$ cat src/rtl/memory_reader_pkg.sv
// memory_reader_pkg: shared widths, FSM state type and FIFO occupancy helper for memory_reader
package memory_reader_pkg;
  localparam int ADDR_WIDTH = 15;
  localparam int DATA_WIDTH = 9;
  localparam int FIFO_DEPTH = 4;
  localparam int CNT_W = $clog2(FIFO_DEPTH + 1);
  typedef enum logic [1:0] {IDLE, READ, DRAIN} state_t;
  function automatic logic [CNT_W:0] occupancy(input logic [CNT_W-1:0] cnt, input logic v1, v2, pop);
    return {1'b0, cnt} + (CNT_W+1)'(v1) + (CNT_W+1)'(v2) - (CNT_W+1)'(pop);
  endfunction
endpackage

$ cat src/rtl/memory_reader_if.sv
// memory_reader_if: control (start/start_addr/len/abort/busy/done), SRAM (ceb/web/a/q) and stream (dout/dout_vld/dout_rdy/dout_last) signals
interface memory_reader_if;
  import memory_reader_pkg::*;
  logic start;
  logic [ADDR_WIDTH-1:0] start_addr;
  logic [ADDR_WIDTH:0] len;
  logic abort;
  logic busy;
  logic done;
  logic ceb;
  logic web;
  logic [ADDR_WIDTH-1:0] a;
  logic [DATA_WIDTH-1:0] q;
  logic [DATA_WIDTH-1:0] dout;
  logic dout_vld;
  logic dout_rdy;
  logic dout_last;
  modport slave (
    input start, start_addr, len, abort, q, dout_rdy,
    output busy, done, ceb, web, a, dout, dout_vld, dout_last
  );
  modport master (
    output start, start_addr, len, abort, q, dout_rdy,
    input busy, done, ceb, web, a, dout, dout_vld, dout_last
  );
endinterface

$ cat src/rtl/readout_skid_fifo.sv
// readout_skid_fifo: first-word-fall-through FIFO with sync flush; ports clk/rst, flush, push/din, pop, dout/vld head, cnt occupancy
module readout_skid_fifo #(
  parameter int WIDTH = 10,
  parameter int DEPTH = 4,
  localparam int PW = $clog2(DEPTH),
  localparam int CW = $clog2(DEPTH + 1)
) (
  input  logic             clk,
  input  logic             rst,
  input  logic             flush,
  input  logic             push,
  input  logic [WIDTH-1:0] din,
  input  logic             pop,
  output logic [WIDTH-1:0] dout,
  output logic             vld,
  output logic [CW-1:0]    cnt
);
  logic [WIDTH-1:0] mem [DEPTH];
  logic [PW-1:0] wr, rd;
  logic do_pop;
  always_comb begin
    vld = cnt != '0;
    do_pop = pop && vld;
    dout = vld ? mem[rd] : '0;
  end
  always_ff @(posedge clk or posedge rst)
    if (rst) begin
      wr <= '0;
      rd <= '0;
      cnt <= '0;
    end else if (flush) begin
      wr <= '0;
      rd <= '0;
      cnt <= '0;
    end else begin
      wr <= wr + PW'(push);
      rd <= rd + PW'(do_pop);
      cnt <= cnt + CW'(push) - CW'(do_pop);
    end
  always_ff @(posedge clk)
    if (push && !flush) mem[wr] <= din;
endmodule

$ cat src/rtl/memory_reader.sv
// memory_reader: reads len SRAM words from start_addr (wrapping) onto a valid/ready stream; ports clk, rst, bus (memory_reader_if.slave)
module memory_reader
  import memory_reader_pkg::*;
(
  input logic            clk,
  input logic            rst,
  memory_reader_if.slave bus
);
  state_t state, state_nx;
  logic [ADDR_WIDTH-1:0] addr, a_q;
  logic [ADDR_WIDTH:0] remaining;
  logic v1, l1, v2, l2, ceb_q, done_q, zero_q;
  logic abort_act, pop, accept, issue, last_issue, drained;
  logic [CNT_W-1:0] cnt;
  logic [DATA_WIDTH:0] head;
  logic head_vld;
  always_comb begin
    abort_act = bus.abort && state != IDLE;
    pop = head_vld && bus.dout_rdy && !abort_act;
    accept = state == IDLE && bus.start && !bus.abort;
    last_issue = remaining == (ADDR_WIDTH+1)'(1);
    issue = state == READ && !abort_act && remaining != '0 && occupancy(cnt, v1, v2, pop) < (CNT_W+1)'(FIFO_DEPTH);
    drained = state == DRAIN && !v1 && !v2 && cnt == CNT_W'(1) && pop;
    state_nx = abort_act ? IDLE :
               accept && bus.len != '0 ? READ :
               issue && last_issue ? DRAIN :
               state == DRAIN && done_q ? IDLE : state;
  end
  always_ff @(posedge clk or posedge rst)
    if (rst) begin
      state <= IDLE;
      addr <= '0;
      remaining <= '0;
      a_q <= '0;
      ceb_q <= 1'b1;
      v1 <= 1'b0;
      l1 <= 1'b0;
      v2 <= 1'b0;
      l2 <= 1'b0;
      done_q <= 1'b0;
      zero_q <= 1'b0;
    end else begin
      state <= state_nx;
      ceb_q <= !issue;
      v1 <= issue;
      l1 <= issue && last_issue;
      v2 <= v1 && !abort_act;
      l2 <= l1;
      zero_q <= accept && bus.len == '0;
      done_q <= zero_q || drained;
      if (accept) begin
        addr <= bus.start_addr;
        remaining <= bus.len;
      end else if (issue) begin
        a_q <= addr;
        addr <= addr + ADDR_WIDTH'(1);
        remaining <= remaining - (ADDR_WIDTH+1)'(1);
      end
    end
  readout_skid_fifo #(.WIDTH(DATA_WIDTH + 1), .DEPTH(FIFO_DEPTH)) fifo (
    .clk(clk),
    .rst(rst),
    .flush(abort_act),
    .push(v2 && !abort_act),
    .din({l2, bus.q}),
    .pop(pop),
    .dout(head),
    .vld(head_vld),
    .cnt(cnt)
  );
  assign bus.ceb = ceb_q;
  assign bus.web = 1'b1;
  assign bus.a = a_q;
  assign bus.busy = state != IDLE;
  assign bus.done = done_q;
  assign bus.dout = head[DATA_WIDTH-1:0];
  assign bus.dout_last = head[DATA_WIDTH];
  assign bus.dout_vld = head_vld;
endmodule
$ cat src/flat_wrapper.sv
// flat-port wrapper written by rule: the top's interface ports become plain ports
module memory_reader_flat import memory_reader_pkg::*;
  (clk, rst, bus_start, bus_start_addr, bus_len, bus_abort, bus_q, bus_dout_rdy, bus_busy, bus_done, bus_ceb, bus_web, bus_a, bus_dout, bus_dout_vld, bus_dout_last);
  memory_reader_if bus_i ();
  input logic clk;
  input logic rst;
  input wire logic [$bits(bus_i.start)-1:0] bus_start;
  input wire logic [$bits(bus_i.start_addr)-1:0] bus_start_addr;
  input wire logic [$bits(bus_i.len)-1:0] bus_len;
  input wire logic [$bits(bus_i.abort)-1:0] bus_abort;
  input wire logic [$bits(bus_i.q)-1:0] bus_q;
  input wire logic [$bits(bus_i.dout_rdy)-1:0] bus_dout_rdy;
  output wire logic [$bits(bus_i.busy)-1:0] bus_busy;
  output wire logic [$bits(bus_i.done)-1:0] bus_done;
  output wire logic [$bits(bus_i.ceb)-1:0] bus_ceb;
  output wire logic [$bits(bus_i.web)-1:0] bus_web;
  output wire logic [$bits(bus_i.a)-1:0] bus_a;
  output wire logic [$bits(bus_i.dout)-1:0] bus_dout;
  output wire logic [$bits(bus_i.dout_vld)-1:0] bus_dout_vld;
  output wire logic [$bits(bus_i.dout_last)-1:0] bus_dout_last;
  assign bus_i.start = bus_start;
  assign bus_i.start_addr = bus_start_addr;
  assign bus_i.len = bus_len;
  assign bus_i.abort = bus_abort;
  assign bus_i.q = bus_q;
  assign bus_i.dout_rdy = bus_dout_rdy;
  assign bus_busy = bus_i.busy;
  assign bus_done = bus_i.done;
  assign bus_ceb = bus_i.ceb;
  assign bus_web = bus_i.web;
  assign bus_a = bus_i.a;
  assign bus_dout = bus_i.dout;
  assign bus_dout_vld = bus_i.dout_vld;
  assign bus_dout_last = bus_i.dout_last;
  memory_reader u_core (.clk(clk), .rst(rst), .bus(bus_i));
endmodule
$ cat config.mk
export PLATFORM = asap7
export DESIGN_NAME = memory_reader_flat
export DESIGN_NICKNAME = d
export VERILOG_FILES = /design/src/rtl/memory_reader_pkg.sv /design/src/rtl/memory_reader_if.sv /design/src/rtl/readout_skid_fifo.sv /design/src/rtl/memory_reader.sv /design/src/flat_wrapper.sv
export SDC_FILE = /design/constraint.sdc
export NUM_CORES = 1
export LEC_CHECK = 0
export BUFFER_PORTS_ARGS = -buffer_cell BUFx2_ASAP7_75t_R
export CAP_MARGIN = 20
export CORE_MARGIN = 3
export CORE_UTILIZATION = 55
export CORNER = BC
export DETAILED_ROUTE_END_ITERATION = 8
export PLACE_DENSITY = 0.77
export SKIP_LAST_GASP = 1
export SLEW_MARGIN = 0
export SYNTH_ARGS = -nofsm -noshare
export SYNTH_HDL_FRONTEND = slang
export SYNTH_SLANG_ARGS = --single-unit
$ cat constraint.sdc
# times in ps, capacitances in fF
create_clock -name clk -period 490 [get_ports clk]
set_input_delay 98 -clock clk [delete_from_list [all_inputs] [get_ports clk]]
set_output_delay 98 -clock clk [all_outputs]
set_load 0.5 [all_outputs]
==> summary.txt <==
Yosys
  • Yosys Warn Count: 1
  • FFs w/ async S/R, synth: 0.6078
  • Mapped Area: 83.84 um2
  • Post-synth cell types: 44
  • Mapped Avg Cell Area: 0.1372 um2
  • Top-area cell type share of the netlist area: 0.2803
  • Post-Syn Instances: 611
  • Prevailing post-synth register cell: DFFASRHQNx1
  • Synth area leader: DFFASRHQNx1
  • Sequential fraction of the synthesis area: 0.4195
  • FF+latch count, synth: 102
  • Largest cells by area after synthesis: DFFASRHQNx1 28%, DFFHQNx1 14%, AO21x1 4.8%

Final layout
  • Final Non-Filler Cells: 808
  • ANT cells: 0
  • Fill cells: 793
  • Share of cells above drive strength 1: 0.3069
  • Layout Nets: 761
  • Synthesis-to-finish area growth: 10.66%

Setup path
  • Crit path cell chain: BUFx3, NAND2x1, OA211x2, OA21x2, BUFx2
  • Top Family by Delay on Critical Path: flip-flops
  • RR Endpoint: u_core.addr[13]$_DFFE_PP0P_
  • R2r worst-path depth: 6
  • Worst path max stage delay: 110 ps
  • Crit path max fanout: 27
  • Worst path required time: 392 ps
  • Number of buffers and inverters on the critical path: 2
  • RR Startpoint: u_core.remaining[4]$_DFFE_PP0P_
  • R2R setup slack: 180 ps
  • CP Class: flip-flop to output pin
  • WP data arrival: 274 ps
  • Worst Setup Start Kind: flip-flop
  • Critical Path End Type: output pin
  • CP max-delay cell: DFFASRHQNx1

Floorplanning
  • Die Area: 336.6 um2
  • Die H: 18.35 um
  • # rows: 44
  • Die X: 18.35 um
  • Num ports: 75
  • Initial Util: 0.5732
  • Core area: 146.3 um2

Power
  • Logic pwr share: 0.440
  • Sequential share of power: 0.436
  • Final Total Pwr: 1388 uW
  • Pleak: 0.04646 uW
  • Peak VDD IR: 4037 uV
  • Clock Power Share: 0.124
  • Sw frac: 0.3673
  • P per Cell Area: 14960 mW/mm2
  • Internal power: 877.9 uW
  • Switching power: 509.6 uW

GRT
  • Total track usage: 0.06111
  • Largest net degree at the start of global routing: 36
  • Global route hottest layer: M2
  • M3 global-route usage: 0.1251
  • Vias in the first global route: 5458
  • M4 usage: 0.02258
  • Aggregate global routing overflow: 0
  • M2 Resource Use GR: 0.1283
  • First-pass GRT wire length: 2.721 mm

Worst hold path
  • Hold_sp: u_core.l1$_DFF_PP0_
  • Hold Crit Endpoint: u_core.l2$_DFF_PP0_
  • Hold crit path type: flip-flop to flip-flop
  • Hold depth: 1

CTS
  • Clock Tree Buf Depth: 2
  • CTS Hold Buffers Added: 0
  • Post_cts resized: 0
  • Sink Count: 102
  • Worst-Skew Late Latency: 50 ps
  • CTS Buf Count: 9
  • Worst-path clk slew: 22 ps
  • Htree depth: 3
  • CTS tree: built
  • Post-CTS Setup Inserts: 0
  • CTS root buf: BUFx4

Routing
  • Final wirelength: 1.743 mm
  • Wire per inst: 2.157 um
  • Final antenna-violating net count: 0
  • DR iter-0 viols: 123
  • Via count: 5857
  • Vias per std cell: 7.249
  • DR pass1 iterations: 4
  • # DRC: 0

Timing
  • Max Clock Skew: 3.475 ps
  • Pins Over Slew Limit: 0
  • Final setup TNS: 0 ps
  • Slew at the pin closest to its max-slew limit: 171.9 ps
  • Final Cycle Share: 0.7591
  • Minimum clock period: 372.0 ps
  • Max Freq: 2688 MHz
  • Setup-failing EPs final: 0
  • Final Hold Fails: 0
  • Rel. slew slack: 0.4629
  • RSZ-0062 raised after global routing: no

Place
  • Placed cells: 792
  • I/O Buffers: 73
  • GP Congestion: 0.5413
  • DPL Wire Length: 1.285 mm

Run
  • Max Cap Viol: 0

Run status
  • Status: completed
-- power by group through the flow --
stage / registers, uW / logic, uW / clock network (uW)
floorplan: 570 / 555 / 0
global placement: 614 / 607 / 0
detailed placement: 616 / 615 / 0
CTS: 606 / 617 / 174
global route: 615 / 644 / 183
finish: 605 / 610 / 172
-- sequential cells by signal, indices dropped and copies added (netlist names), 2 cells and up --
signal,flops
u_core.fifo.mem,40
u_core.remaining,16
u_core.addr,15
u_core.bus.a,15
u_core.fifo.cnt,3
u_core.fifo.rd,2
u_core.fifo.wr,2
u_core.state,2
-- through the flow --
| stage | hold slack (ps) | util | setup slack (ps) | instance area, um2 |
|---|---|---|---|---|
| finish | 30.06 | 0.6343 | 118.0 | 92.77 |
| global route | 32.23 | 0.6343 | 109.6 | 92.77 |
| CTS | 29.42 | 0.6343 | 121.0 | 92.77 |
| detailed placement | 31.34 | 0.6233 | 161.8 | 91.17 |
| global placement | 31.52 | 0.6233 | 165.0 | 91.17 |
| floorplan | 30.83 | - | 219.7 | 86.55 |
-- per-layer routing --
metal	wire length, um	share of wire	vias to the layer above
M1	-	-	2256
M2	613	0.35	3194
M3	859	0.49	350
M4	195	0.11	57
M5	75	0.043	0
M6	0	0	0
M7	0	0	-
-- layout make-up --
cell class	count	area, um2	area share
multi-input combinational	382	41.42	0.4465
sequential	102	35.17	0.3791
timing repair buffer	78	5.759	0.06208
inverter	79	3.499	0.03772
tie	63	2.756	0.02970
tap	88	2.566	0.02766
clock buffer	12	1.225	0.01320
clock inverter	4	0.3791	0.004086
-- kinds of logic after synthesis --
| group | after synthesis | synth area share |
|---|---|---|
| and+or+nand+nor | 211 | 0.2369 |
| AOI/OAI and AO/OA | 162 | 0.2395 |
| buffers and inverters | 126 | 0.08591 |
| DFF | 102 | 0.4195 |
| xor gates and xnor gates | 8 | 0.01530 |
| adders and majority gates | 1 | 0.002435 |
| other | 1 | 0.0005217 |
-- worst max-delay path by stage --
stage,cells past startpoint,from,endpoint
after detailed placement,6,bus_abort,u_core.addr[3]$_DFFE_PP0P_
final,5,u_core.fifo.rd[0]$_DFF_PP0_,bus_dout[7]
after global routing,5,u_core.fifo.rd[0]$_DFF_PP0_,bus_dout[5]
after floorplan,8,bus_abort,u_core.fifo.cnt[2]$_DFF_PP0_
after global placement,6,bus_abort,u_core.remaining[10]$_DFFE_PP0P_
after CTS,5,u_core.fifo.rd[0]$_DFF_PP0_,bus_dout[7]
-- synth_stat cells, drive strengths merged (3+ instances only) --
cell / count
OR4: 14
AOI21: 17
AND4: 20
OR3: 13
AO221: 6
XNOR2: 7
OA21: 21
AO21: 46
DFFASRHQN: 62
NOR2: 44
AND3: 24
OR5: 12
BUF: 47
OA22: 4
INV: 79
OR2: 7
AOI211: 4
OA31: 3
DFFHQN: 40
AO31: 14
AO32: 4
AND2: 28
OA211: 34
OAI22: 3
NAND2: 43
-- layout by cell type, fill, tap and decap left out, types with 3 or more instances in the layout --
cell type / n
AND2x2: 28
AND3x1: 24
AND4x1: 19
AO21x1: 46
AO221x1: 6
AO31x2: 14
AO32x1: 4
AOI211x1: 4
AOI21x1: 17
BUFx2: 74
BUFx3: 5
BUFx4: 9
DFFASRHQNx1: 62
DFFHQNx1: 40
INVx1: 77
NAND2x1: 41
NOR2x1: 43
OA211x2: 34
OA21x2: 21
OA22x2: 4
OA31x2: 3
OAI22x1: 3
OR2x2: 7
OR3x1: 13
OR4x1: 13
OR5x1: 12
TIEHIx1: 63
XNOR2x2: 7
(Power assumes the default switching activity.)
